### src/rtl/rr_arb_mux_pkg.sv
`default_nettype none
// ============================================================================
//  Module      : rr_arb_mux_pkg
//  Description : Shared definitions for the rr_arb_mux arbitrated multiplexer:
//                arbiter state encoding and arbitration-mode constants.
//  Revision    : 1.0  initial release
// ============================================================================
package rr_arb_mux_pkg;

    // IDLE arbitrates every cycle; LOCK keeps the grant until a last beat.
    typedef enum logic [0:0] {
        ST_IDLE = 1'b0,
        ST_LOCK = 1'b1
    } state_e;

    localparam logic MODE_RR    = 1'b0;
    localparam logic MODE_FIXED = 1'b1;

endpackage
`default_nettype wire

### src/rtl/rr_arb_mux_pick.sv
`default_nettype none
// ============================================================================
//  Module      : rr_arb_mux_pick
//  Description : Combinational rotating-priority picker. Returns the first
//                requesting index at or above base (wrapping modulo N), or the
//                lowest requesting index when fixed=1.
//  Ports       : req[N]        request vector
//                base[SELW]    highest-priority index for rotating mode
//                fixed         1 = ignore base, index 0 has top priority
//                gnt_idx[SELW] winning index (0 when no request)
//                any           at least one request present
//  Revision    : 1.0  initial release
// ============================================================================
module rr_arb_mux_pick #(
    parameter  int N    = 4,
    localparam int SELW = $clog2(N)
) (
    input  logic [N-1:0]    req,
    input  logic [SELW-1:0] base,
    input  logic            fixed,
    output logic [SELW-1:0] gnt_idx,
    output logic            any
);

    // One extra bit so base+offset cannot overflow before the modulo fold.
    localparam int            IW  = SELW + 1;
    localparam logic [IW-1:0] C_N = IW'(N);

    logic [SELW-1:0] w_base;
    logic [IW-1:0]   w_idx;

    always_comb begin
        gnt_idx = '0;
        any     = 1'b0;
        w_idx   = '0;
        w_base  = fixed ? '0 : base;
        // Walk offsets from lowest priority to highest so the highest-priority
        // requester is the last one written.
        for (int i = N - 1; i >= 0; i--) begin
            w_idx = IW'(w_base) + IW'(i);
            if (w_idx >= C_N) begin
                w_idx = w_idx - C_N;
            end
            if (req[w_idx[SELW-1:0]]) begin
                gnt_idx = w_idx[SELW-1:0];
                any     = 1'b1;
            end
        end
    end

endmodule
`default_nettype wire

### src/rtl/rr_arb_mux.sv
`default_nettype none
// ============================================================================
//  Module      : rr_arb_mux
//  Description : N-input, WIDTH-bit arbitrated multiplexer with a registered
//                output stage. Round-robin or fixed-priority arbitration; the
//                grant is held for a whole packet (until a last beat).
//  Ports       : clk, rst               clock, synchronous active-high reset
//                mode                   0 = round-robin, 1 = fixed priority
//                in_valid/in_data/in_last/in_ready   N source channels
//                out_valid/out_data/out_last/out_sel/out_ready  sink channel
//                busy                   1 while a packet holds the grant
//  Revision    : 1.0  initial release
// ============================================================================
module rr_arb_mux #(
    parameter  int WIDTH = 32,
    parameter  int N     = 4,
    localparam int SELW  = $clog2(N)
) (
    input  logic               clk,
    input  logic               rst,
    input  logic               mode,
    input  logic [N-1:0]       in_valid,
    input  logic [N*WIDTH-1:0] in_data,
    input  logic [N-1:0]       in_last,
    output logic [N-1:0]       in_ready,
    output logic               out_valid,
    output logic [WIDTH-1:0]   out_data,
    output logic               out_last,
    output logic [SELW-1:0]    out_sel,
    input  logic               out_ready,
    output logic               busy
);

    import rr_arb_mux_pkg::*;

    state_e           r_state_q,     w_state_d;
    logic [SELW-1:0]  r_rr_ptr_q,    w_rr_ptr_d;
    logic [SELW-1:0]  r_grant_q,     w_grant_d;
    logic             r_out_valid_q, w_out_valid_d;
    logic [WIDTH-1:0] r_out_data_q,  w_out_data_d;
    logic             r_out_last_q,  w_out_last_d;
    logic [SELW-1:0]  r_out_sel_q,   w_out_sel_d;

    logic [SELW-1:0]  w_pick_idx;
    logic             w_pick_any;
    logic [SELW-1:0]  w_gnt;
    logic             w_have_gnt;
    logic             w_slot_free;
    logic             w_accept;
    logic [WIDTH-1:0] w_gnt_data;
    logic             w_gnt_valid;
    logic             w_gnt_last;

    rr_arb_mux_pick #(.N(N)) u_pick (
        .req     (in_valid),
        .base    (r_rr_ptr_q),
        .fixed   (mode == MODE_FIXED),
        .gnt_idx (w_pick_idx),
        .any     (w_pick_any)
    );

    // In LOCK the stored grant is used and the picker (and mode) are ignored.
    assign w_gnt       = (r_state_q == ST_LOCK) ? r_grant_q : w_pick_idx;
    assign w_have_gnt  = (r_state_q == ST_LOCK) ? 1'b1      : w_pick_any;
    assign w_slot_free = !r_out_valid_q || out_ready;

    always_comb begin
        w_gnt_data  = '0;
        w_gnt_valid = 1'b0;
        w_gnt_last  = 1'b0;
        for (int k = 0; k < N; k++) begin
            if (w_gnt == SELW'(k)) begin
                w_gnt_data  = in_data[k*WIDTH +: WIDTH];
                w_gnt_valid = in_valid[k];
                w_gnt_last  = in_last[k];
            end
        end
    end

    // Reset blanks in_ready so no source believes a beat was taken while the
    // output stage is being cleared.
    always_comb begin
        in_ready = '0;
        if (!rst && w_have_gnt && w_slot_free) begin
            in_ready[w_gnt] = 1'b1;
        end
    end

    assign w_accept = !rst && w_have_gnt && w_slot_free && w_gnt_valid;

    always_comb begin
        w_state_d     = r_state_q;
        w_rr_ptr_d    = r_rr_ptr_q;
        w_grant_d     = r_grant_q;
        w_out_valid_d = r_out_valid_q;
        w_out_data_d  = r_out_data_q;
        w_out_last_d  = r_out_last_q;
        w_out_sel_d   = r_out_sel_q;
        if (w_accept) begin
            w_out_valid_d = 1'b1;
            w_out_data_d  = w_gnt_data;
            w_out_last_d  = w_gnt_last;
            w_out_sel_d   = w_gnt;
            if (w_gnt_last) begin
                w_state_d  = ST_IDLE;
                w_rr_ptr_d = (w_gnt == SELW'(N - 1)) ? '0 : w_gnt + 1'b1;
            end else begin
                w_state_d = ST_LOCK;
                w_grant_d = w_gnt;
            end
        end else if (out_ready) begin
            w_out_valid_d = 1'b0;
        end
    end

    always_ff @(posedge clk) begin
        if (rst) begin
            r_state_q     <= ST_IDLE;
            r_rr_ptr_q    <= '0;
            r_grant_q     <= '0;
            r_out_valid_q <= 1'b0;
            r_out_data_q  <= '0;
            r_out_last_q  <= 1'b0;
            r_out_sel_q   <= '0;
        end else begin
            r_state_q     <= w_state_d;
            r_rr_ptr_q    <= w_rr_ptr_d;
            r_grant_q     <= w_grant_d;
            r_out_valid_q <= w_out_valid_d;
            r_out_data_q  <= w_out_data_d;
            r_out_last_q  <= w_out_last_d;
            r_out_sel_q   <= w_out_sel_d;
        end
    end

    assign out_valid = r_out_valid_q;
    assign out_data  = r_out_data_q;
    assign out_last  = r_out_last_q;
    assign out_sel   = r_out_sel_q;
    assign busy      = (r_state_q == ST_LOCK);

endmodule
`default_nettype wire
### config.mk
export PLATFORM = ihp-sg13g2
export DESIGN_NAME = rr_arb_mux
export DESIGN_NICKNAME = d
export VERILOG_FILES = /design/src/rtl/rr_arb_mux_pkg.sv /design/src/rtl/rr_arb_mux_pick.sv /design/src/rtl/rr_arb_mux.sv
export SDC_FILE = /design/constraint.sdc
export NUM_CORES = 1
export LEC_CHECK = 0
export BUFFER_PORTS_ARGS = -buffer_cell sg13g2_buf_1
export CAP_MARGIN = 10
export CORE_AREA = 22 22 136 139
export CTS_CLUSTER_DIAMETER = 60
export DETAILED_ROUTE_END_ITERATION = 8
export DIE_AREA = 0 0 158 161
export PLACE_DENSITY = 0.8
export SYNTH_ARGS = -nofsm -noshare
export SYNTH_HDL_FRONTEND = slang
export SYNTH_SLANG_ARGS = --single-unit
### constraint.sdc
create_clock -name clk -period 2 [get_ports clk]
set_input_delay 0.4 -clock clk [delete_from_list [all_inputs] [get_ports clk]]
set_output_delay 0.4 -clock clk [all_outputs]
set_load 0.02 [all_outputs]
# Word-level counts from Yosys, hierarchy flattened
# Cells that the tools add are included.
dict set report totals {
  ff_bits 41
  word_cells 82
  inputBits 140
  out_inout_bits 41
}
dict set report op_classes {
  n_reduce_logical 11
  magnitude_cmp 10
  n_mux 42
  n_eq_ne 3
  addsub 8
  n_bitwise 1
}
# cell n
set ops {}
lappend ops {{$mux 32} 4}
lappend ops {{$mux 2} 11}
lappend ops {{$mux 1} 21}
lappend ops {{$lt 2x3->1 const B} 5}
lappend ops {{$ge 3x3->1 const B} 3}
lappend ops {{$bmux 1 s2} 4}
lappend ops {{$sub 2x1->2 const B} 4}
lappend ops {{$add 2x2->3 const B} 2}
lappend ops {{$eq 2x2->1 const B} 2}
lappend ops {{$logic_and 1x1->1} 4}
lappend ops {{$mux 4} 1}
lappend ops {{$reduce_and 2->1} 2}
lappend ops {{$add 2x1->3 const B} 1}
lappend ops {{$ge 2x3->1 const B} 1}
lappend ops {{$add 2x1->2 const B} 1}
lappend ops {{$demux 1 s2} 1}
lappend ops {{$eq 2x1->1 const B} 1}
lappend ops {{$ge 2x1->1 const B} 1}
lappend ops {{$logic_not 1->1} 2}
lappend ops {{$logic_not 2->1} 1}
lappend ops {{$reduce_bool 2->1} 1}
lappend ops {{$logic_or 1x1->1} 1}
lappend ops {{$not 1->1} 1}

# Logic depth before layout (Yosys ltp)
# Gate-level depths: netlist of run 1.
dict set report logic_depth {
  word_depth 18
  mapped_depth 12
  ltp_nobuf 8
}

# Modules after synthesis
# From an unflattened synthesis of run 1, not the netlist that was laid out.
dict set report hier_totals {
  hier_cells 288
  area_unflattened_um2 5421.2
}
# mod area_per_inst_um2 seq_area_each_um2 instances cells_per_inst
set by_module_without_submodules {}
lappend by_module_without_submodules {rr_arb_mux 5141.9 2008.5 1 261}
lappend by_module_without_submodules {rr_arb_mux_pick 279.3 0.0 1 27}

# Least setup slack after synthesis of run 1
# No wires, ideal clock.
dict set report synth_timing {
  path_type {input port to output port}
  startpoint {input port mode}
  endpoint {output port in_ready[3]}
  arrival_time_ns 1.620
  cell_stages 11
  slack_ns -0.020
  n_path_buf 4
  cell_sequence {buf_8 nor2b_2 nand3_1 a21o_1 a221oi_1 buf_4 nand3_1 o21ai_1 buf_8 buf_8 and2_1}
}
dict set report synth_between {
  elab_chain_cells 16
}
# element line
set synth_lines {}
lappend synth_lines {{from (decl)} rr_arb_mux.sv:21} ;# input logic mode,
lappend synth_lines {{$mux 2 *} rr_arb_mux_pick.sv:36} ;# w_base = fixed ? '0 : base;
lappend synth_lines {{$add 2x2->3} rr_arb_mux_pick.sv:40} ;# w_idx = IW'(w_base) + IW'(i);
lappend synth_lines {{$ge 3x3->1 / $sub 2x1->2 (equally long branches)} {rr_arb_mux_pick.sv:41, rr_arb_mux_pick.sv:42}}
lappend synth_lines {{$mux 2} rr_arb_mux_pick.sv:41} ;# if (w_idx >= C_N) begin
lappend synth_lines {{$bmux 1 s2} rr_arb_mux_pick.sv:44} ;# if (req[w_idx[SELW-1:0]]) begin
lappend synth_lines {{$mux 1 (not written as such)} rr_arb_mux_pick.sv:44}
lappend synth_lines {{$mux 2 (4 in series)} rr_arb_mux_pick.sv:44}
lappend synth_lines {{$mux 2} rr_arb_mux.sv:63} ;# assign w_gnt = (r_state_q == ST_LOCK) ? r_grant_q : w_pick_idx;
lappend synth_lines {{$lt 2x3->1 (not written as such) / $ge 2x1->1 (equally long branches)} rr_arb_mux.sv:85} ;# in_ready[w_gnt] = 1'b1;
lappend synth_lines {{$logic_and 1x1->1 (not written as such)} rr_arb_mux.sv:85}
lappend synth_lines {{$mux 1 (not written as such)} rr_arb_mux.sv:85}
lappend synth_lines {{$demux 1 s2} rr_arb_mux.sv:85}
lappend synth_lines {{$mux 4 *} rr_arb_mux.sv:84} ;# if (!rst && w_have_gnt && w_slot_free) begin
lappend synth_lines {{to (decl)} rr_arb_mux.sv:25} ;# output logic [N-1:0] in_ready,
# Every way passes the cells marked *; elsewhere a longest branch is shown, timed or not. The select of a mux whose other input is x is not followed.

# Final worst setup path of run 1
dict set report layout_timing {
  startpoint {register r_rr_ptr_q[0]}
  endpoint {output port in_ready[2]}
}
dict set report layout_between {
  elab_chain_cells 16
}
# element line
set layout_lines {}
lappend layout_lines {{from (decl)} rr_arb_mux.sv:37} ;# logic [SELW-1:0] r_rr_ptr_q, w_rr_ptr_d;
lappend layout_lines {{from (signal assigned)} rr_arb_mux.sv:127} ;# r_rr_ptr_q <= w_rr_ptr_d;
lappend layout_lines {{$mux 2 *} rr_arb_mux_pick.sv:36}
lappend layout_lines {{$add 2x2->3} rr_arb_mux_pick.sv:40}
lappend layout_lines {{$ge 3x3->1 / $sub 2x1->2 (equally long branches)} {rr_arb_mux_pick.sv:41, rr_arb_mux_pick.sv:42}}
lappend layout_lines {{$mux 2} rr_arb_mux_pick.sv:41}
lappend layout_lines {{$bmux 1 s2} rr_arb_mux_pick.sv:44}
lappend layout_lines {{$mux 1 (not written as such)} rr_arb_mux_pick.sv:44}
lappend layout_lines {{$mux 2 (4 in series)} rr_arb_mux_pick.sv:44}
lappend layout_lines {{$mux 2} rr_arb_mux.sv:63}
lappend layout_lines {{$lt 2x3->1 (not written as such) / $ge 2x1->1 (equally long branches)} rr_arb_mux.sv:85}
lappend layout_lines {{$logic_and 1x1->1 (not written as such)} rr_arb_mux.sv:85}
lappend layout_lines {{$mux 1 (not written as such)} rr_arb_mux.sv:85}
lappend layout_lines {{$demux 1 s2} rr_arb_mux.sv:85}
lappend layout_lines {{$mux 4 *} rr_arb_mux.sv:84}
# Marked as above.

==> summary.md, run 1 <==
| Metric | Value |
|---|---|
| Outcome | `finished with violations` |
| Failing checks | `setup timing` |
| Total track usage | `0.0919` |
| Simple-Gate Fraction of Synth Area | `0.124` |
| Crit start category | `register` |
| Fin. max-slew vios | `0` |
| Sequential fraction of the synthesis area | `0.359` |
| Compound-Gate Fraction of Synth Area | `0.267` |
| R2R Path End | `out_data[0]` |
| Worst r2r src | `r_rr_ptr_q[0]` |
| Synth Flop Type | `dfrbpq_1` |
| Dpl cells | `611` |
| Vias per cell | `5.83` |
| Insertion delay to the later sink of the worst-skew pair | `230 ps` |
| Die height | `161 um` |
| Largest family of logic cells by synthesized area | `compound AO/OA/AOI/OAI gates` |
| Fillers | `701` |
| Hold slack final | `306 ps` |
| N_diodes | `0` |
| Critical Path Most Common Cell | `buf_8` |
| Remaining Overflow, GRT | `0` |
| Pin count of the biggest net entering global routing | `9` |
| Hold depth | `2` |
| Initial antenna violation count | `0` |
| Worst VDD drop | `9400 uV` |
| Peak Freq | `499 MHz` |
| Max-fanout violation count | `0` |
| Rows | `30` |
| Vias | `3736` |
| Critical path's largest stage delay | `230 ps` |
| Nets | `776` |
| Hold Fails Final Rpt | `0` |
| TritonRoute pass-1 iters | `4` |
| Clock buffer count from CTS | `9` |
| Vias in the first global route | `3689` |
| Horiz. Die Dim | `158 um` |
| GPL Wtd Cong | `0.613` |
| Final min period | `2000 ps` |
| Drt initial violations | `326` |
| Netlist cell types | `32` |
| Syn avg cell area | `15.8 um2` |
| Clock Sinks | `41` |
| Min setup slack post-route | `-4.40 ps` |
| Reg-to-reg setup timing slack | `80 ps` |
| H-tree levels | `3` |
| Die ar. | `25400 um2` |
| Detailed placer's ending HPWL | `15.3 mm` |
| # Max-Cap Violations | `0` |
| Fraction of layout cells with a size suffix above 1 | `0.0952` |
| Worst reg2reg path depth | `13` |
| Setup crit end kind | `primary output` |
| Critical path fanouts, max | `7` |
| Min-delay src | `out_data[14]` |
| Final period utilization | `1.00` |
| Clock Pin Slew Worst Setup and Hold Paths | `50 ps` |
| Num ports | `181` |
| Post-DRT Antenna Nets | `0` |
| Cell Pwr Density | `512 nW/um2` |
| Critical path arrival | `1600 ps` |
| Xor and xnor area share after synthesis | `0` |
| Initial Utilization | `0.434` |
| Post-synthesis mux area share | `0.101` |
| Metal3 WL | `7.56 mm` |
| Ordered cell list for the critical path | `nor2b_2 -> nand3_1 -> a21o_1 -> a221oi_1 -> buf_8 -> buf_8 -> a21o_1 -> and2_1 -> buf_8` |
| Area of the mapped netlist | `5600 um2` |
| # Taps | `0` |
| Hold crit path type | `register to register` |
| Worst path slowest cell | `dfrbpq_2` |
| CP Class | `register to primary output` |
| TritonCTS clock tree | `built` |
| Hold buffer count at cts | `0` |
| #FFs+latches synth | `41` |
| Sum Neg Setup Slack | `-4.40 ps` |
| Core area | `12900 um2` |
| Sequential standard cell area | `2010 um2` |
| Final Instance Count excl. Fillers | `641` |
| Yosys warns | `1` |
| First-pass GRT wire length | `25.7 mm` |
| CTS Buffer Depth | `2` |
| Metal4 WL | `1.17 mm` |
| Least-Margin Pin Slew | `278 ps` |
| Wire length on Metal2 | `9.36 mm` |
| Unrepaired setup endpoints after global routing | `yes` |
| Final setup viols | `1` |
| DR WL/cell | `28.2 um` |
| CTS root buf | `buf_4` |
| Multi-input logic area | `2770 um2` |
| Wirelength, routed | `18.1 mm` |
| Leak Pwr | `369 nW` |
| Synthesized instance count | `355` |
| Worst slew margin | `0.889` |
| Hold path endpoint | `out_data[14]` |
| Total power | `0.00393 W` |
| DP Worst Slack | `-118 ps` |
| Critical path required time | `1600 ps` |
| Setup Skew | `9.25 ps` |
| DRC Markers | `0` |
| Area Overhead vs Synth | `36.9%` |
| Port bufs | `180` |
-- placed cells by master, fill, tap and decap left out, drive strengths merged --
master    n
nand4     1
nand2b    4
nor2b     6
tiehi    41
dfrbpq   41
a21o      6
o21ai    11
nand3    13
a221oi   45
a21oi    39
nand3b    3
nor3      4
a22oi    29
and3      1
and4      1
mux2     31
nand2    12
or2       3
or4       1
and2     15
nor2     13
buf     272
inv      49
-- timing repair --
item                       4_1_cts  5_1_grt
setup endpoints to repair        4       33
setup buffers                    6        8
resized for setup                4       25
pin swaps                        5       17
-- state kept, by name (all words and copies together) (netlist names) --
| register | count |
|---|---|
| out_last | 1 |
| r_grant_q | 2 |
| out_valid | 1 |
| out_sel | 2 |
| busy | 1 |
| r_rr_ptr_q | 2 |
| out_data | 32 |
-- kinds of logic after synthesis --
logic type	after synthesis
compound gates	130
flops	41
simple gates	77
buf+inv	75
mux	31
other cells	1
-- layout make-up --
cell class              instances  share of cell area
multi-input cells             238               0.361
repair buffers                263               0.286
flip-flops and latches         41               0.262
tie cells                      41              0.0388
inverters                      42              0.0298
clock buffers                   9              0.0170
clock inverters                 7             0.00497
-- layer usage --
layer   track usage  vias up  part of all wire
Metal5            0        -                 0
Metal4      0.00679        0             0.065
Metal3        0.136      193              0.42
Metal2        0.236     1672              0.52
Metal1            -     1871                 -
-- worst max path at each step --
stage,start,end,depth (start not counted)
2_1_floorplan,mode,in_ready[3],11
3_5_place_dp,mode,out_data[17],12
5_1_grt,r_rr_ptr_q[0],in_ready[0],10
4_1_cts,r_rr_ptr_q[0],in_ready[0],10
3_3_place_gp,in_valid[3],out_data[19],12
6_report,r_rr_ptr_q[0],in_ready[2],9
-- Yosys cell counts (2+ instances only) --
cell type       n  area, um2
a21o_1          6       76.2
a21oi_1        39        354
a221oi_1       45        653
a22oi_1        29        315
and2_1         15        136
buf_1           2       14.5
buf_16          3        136
buf_2           7       63.5
buf_4          10        145
buf_8           9        212
dfrbpq_1       41       2010
dlygate4sd2_1   2       29.0
inv_1          42        229
mux2_1         30        544
nand2_1        12       87.1
nand2b_1        4       36.3
nand3_1        13        118
nand3b_1        3       38.1
nor2_1         12       87.1
nor2b_1         5       45.4
nor3_1          3       27.2
o21ai_1        11       99.8
or2_1           3       27.2
-- through the flow --
| stage | instance area (um2) | utilization |
|---|---|---|
| finish | 7670 | 0.595 |
| global route | 7670 | 0.595 |
| CTS | 7490 | 0.580 |
| detailed placement | 7260 | 0.563 |
| global placement | 7260 | 0.563 |
| floorplan | 5940 | - |
-- critical path, delay by kind of cell, from the launching register on --
| kind | cells | cell delay [ps] |
|---|---|---|
| compound gates | 3 | 450 |
| flops | 1 | 230 |
| buf+inv | 3 | 310 |
| simple gates | 3 | 400 |
-- power by group --
group / switching (W) / internal, W
logic: 0.00105 / 0.000908
clock network: 0.000214 / 0.000176
registers: 0.0000964 / 0.00148
No activity file was read; power rests on OpenSTA's default activity.
==> run 2, diff against run 1 <==
--- a/config.mk
+++ b/config.mk
@@ -8,6 +8,7 @@
 export BUFFER_PORTS_ARGS = -buffer_cell sg13g2_buf_1
 export CAP_MARGIN = 10
 export CORE_AREA = 22 22 136 139
+export CTS_BUF_LIST = sg13g2_buf_16
 export CTS_CLUSTER_DIAMETER = 60
 export DETAILED_ROUTE_END_ITERATION = 8
 export DIE_AREA = 0 0 158 161
==> summary.md, run 2 (same netlist as run 1, synthesis figures left out) <==
| Metric | Value |
|---|---|
| Final period utilization | `0.993 (was 1.00)` |
| Core area | `12900 um2 (unchanged)` |
| Pin count of the biggest net entering global routing | `9 (unchanged)` |
| Final min period | `1990 ps (was 2000 ps)` |
| Dpl cells | `611 (unchanged)` |
| H-tree levels | `3 (unchanged)` |
| # Taps | `0 (unchanged)` |
| TritonCTS clock tree | `built (unchanged)` |
| Clock Sinks | `41 (unchanged)` |
| DR WL/cell | `28.7 um (was 28.2 um)` |
| Crit start category | `input pin (was register)` |
| CP Class | `input pin to primary output (was register to primary output)` |
| CTS Buffer Depth | `2 (unchanged)` |
| Hold depth | `2 (unchanged)` |
| Drt initial violations | `261 (was 326)` |
| Vias | `3766 (was 3736)` |
| Critical path required time | `1600 ps (about the same)` |
| Critical path fanouts, max | `5 (was 7)` |
| Rows | `30 (unchanged)` |
| Area Overhead vs Synth | `41.9% (was 36.9%)` |
| Least-Margin Pin Slew | `285 ps (was 278 ps)` |
| Largest register FFs | `32 (unchanged)` |
| Detailed placer's ending HPWL | `15.3 mm (unchanged)` |
| First-pass GRT wire length | `25.6 mm (was 25.7 mm)` |
| Remaining Overflow, GRT | `0 (unchanged)` |
| Worst slew margin | `0.886 (was 0.889)` |
| Min-delay src | `out_data[3] (was out_data[14])` |
| Worst VDD drop | `15200 uV (was 9400 uV)` |
| Fraction of layout cells with a size suffix above 1 | `0.0942 (was 0.0952)` |
| Cell Pwr Density | `562 nW/um2 (was 512 nW/um2)` |
| Vias in the first global route | `3636 (was 3689)` |
| Worst r2r src | `r_rr_ptr_q[0] (unchanged)` |
| Num ports | `181 (unchanged)` |
| Wirelength, routed | `18.3 mm (was 18.1 mm)` |
| Die height | `161 um (unchanged)` |
| Final Instance Count excl. Fillers | `637 (was 641)` |
| Setup crit end kind | `primary output (unchanged)` |
| Outcome | `completed (was finished with violations)` |
| Commonest non-fill, non-tap cells in the layout | `buf_1 (217), inv_1 (49), a221oi_1 (45) (was buf_1 (221), inv_1 (49), a221oi_1 (45))` |
| Total track usage | `0.0910 (was 0.0919)` |
| Critical path arrival | `1590 ps (was 1600 ps)` |
| CTS root buf | `buf_16 (was buf_4)` |
| Unrepaired setup endpoints after global routing | `yes (unchanged)` |
| Peak Freq | `504 MHz (was 499 MHz)` |
| Commonest non-fill, non-tap cell in the layout | `buf_1 (unchanged)` |
| Max-fanout violation count | `0 (unchanged)` |
| N_diodes | `0 (unchanged)` |
| Insertion delay to the later sink of the worst-skew pair | `160 ps (was 230 ps)` |
| # Max-Cap Violations | `0 (unchanged)` |
| DRC Markers | `0 (unchanged)` |
| Vias per cell | `5.91 (was 5.83)` |
| GPL Wtd Cong | `0.613 (unchanged)` |
| Hold crit path type | `register to register (unchanged)` |
| Sum Neg Setup Slack | `0 ps (was -4.40 ps)` |
| Final setup viols | `0 (was 1)` |
| Clock Pin Slew Worst Setup and Hold Paths | `20 ps (was 50 ps)` |
| Initial Utilization | `0.434 (unchanged)` |
| Reg-to-reg setup timing slack | `70 ps (was 80 ps)` |
| Port bufs | `180 (unchanged)` |
| TritonRoute pass-1 iters | `4 (unchanged)` |
| Horiz. Die Dim | `158 um (unchanged)` |
| Fin. max-slew vios | `0 (unchanged)` |
| Die ar. | `25400 um2 (unchanged)` |
| Initial antenna violation count | `0 (unchanged)` |
| Setup Skew | `1.82 ps (was 9.25 ps)` |
| Leak Pwr | `364 nW (was 369 nW)` |
| Hold Fails Final Rpt | `0 (unchanged)` |
| Critical path startpoint | `mode (was r_rr_ptr_q[0])` |
| Nets | `772 (was 776)` |
| Post-DRT Antenna Nets | `0 (unchanged)` |
| Worst reg2reg path depth | `12 (was 13)` |
| Clock buffer count from CTS | `9 (unchanged)` |
==> run 2: cell count changes in the layout (fill, tap and decap cells not counted), moves of 2 or more <==
cell    before  now
buf_2       25   22
buf_1      221  217
buf_8       13   15
buf_4       13    5
buf_16       0    9
==> run 2: final timing paths <==
kind	to
worst max-delay path	in_ready[0]
worst min register to register	out_data[3]
worst max register to register	out_data[0]
worst min-delay path	out_data[3]
==> run 2: where the power goes <==
part	switching, W	internal [W]	total [W]
clock network	0.000293	0.000664	0.000958
registers	0.0000977	0.00149	0.00159
logic	0.00105	0.000871	0.00192
total	0.00144	0.00303	0.00447
==> run 2: stage by stage <==
stage                     instance area, um2  utilization  total power, W  setup slack [ps]  hold WS, ps
after floorplan                         5940            -         0.00293             -17.1          332
final                                   7950        0.616         0.00447              14.3          299
after global placement                  7260        0.563         0.00335             -37.5          288
after CTS                               7730        0.600         0.00439             0.319          301
after detailed placement                7260        0.563         0.00342              -118          294
after global routing                    7950        0.616         0.00467              -102          312
==> run 2: layer usage <==
layer / routed length [um] / global-route usage / vias up / part of all wire
Metal3: 7580 / 0.134 / 197 / 0.41
Metal2: 9450 / 0.236 / 1703 / 0.52
Metal5: 1 / 0 / - / 0.000055
Metal1: - / - / 1864 / -
Metal4: 1230 / 0.00554 / 2 / 0.068
==> run 2: cell type report <==
| cell class | count | area [um2] |
|---|---|---|
| Clock buffer | 9 | 408 |
| Clock inverter | 7 | 38.1 |
| Fill cell | 670 | 4950 |
| Inverter | 42 | 229 |
| Multi-Input combinational cell | 238 | 2760 |
| Sequential cell | 41 | 2010 |
| Tie cell | 41 | 298 |
| Timing Repair Buffer | 259 | 2200 |
==> run 2: what timing repair did <==
action	4_1_cts	5_1_grt
hold buffers	0	0
setup buffers	3	7
pin swaps	4	14
endpoints found under the setup margin	3	44
endpoints found under the hold margin	0	0
cloned	0	0
gates resized for setup	2	28
==> run 2: worst max-delay path, stage by stage <==
cell	delay, ps
buf_8	60
nor2b_2	100
buf_8	110
mux2_1	160
nand4_1	80
nand3_1	180
a221oi_1	240
and2_1	160
buf_8	90
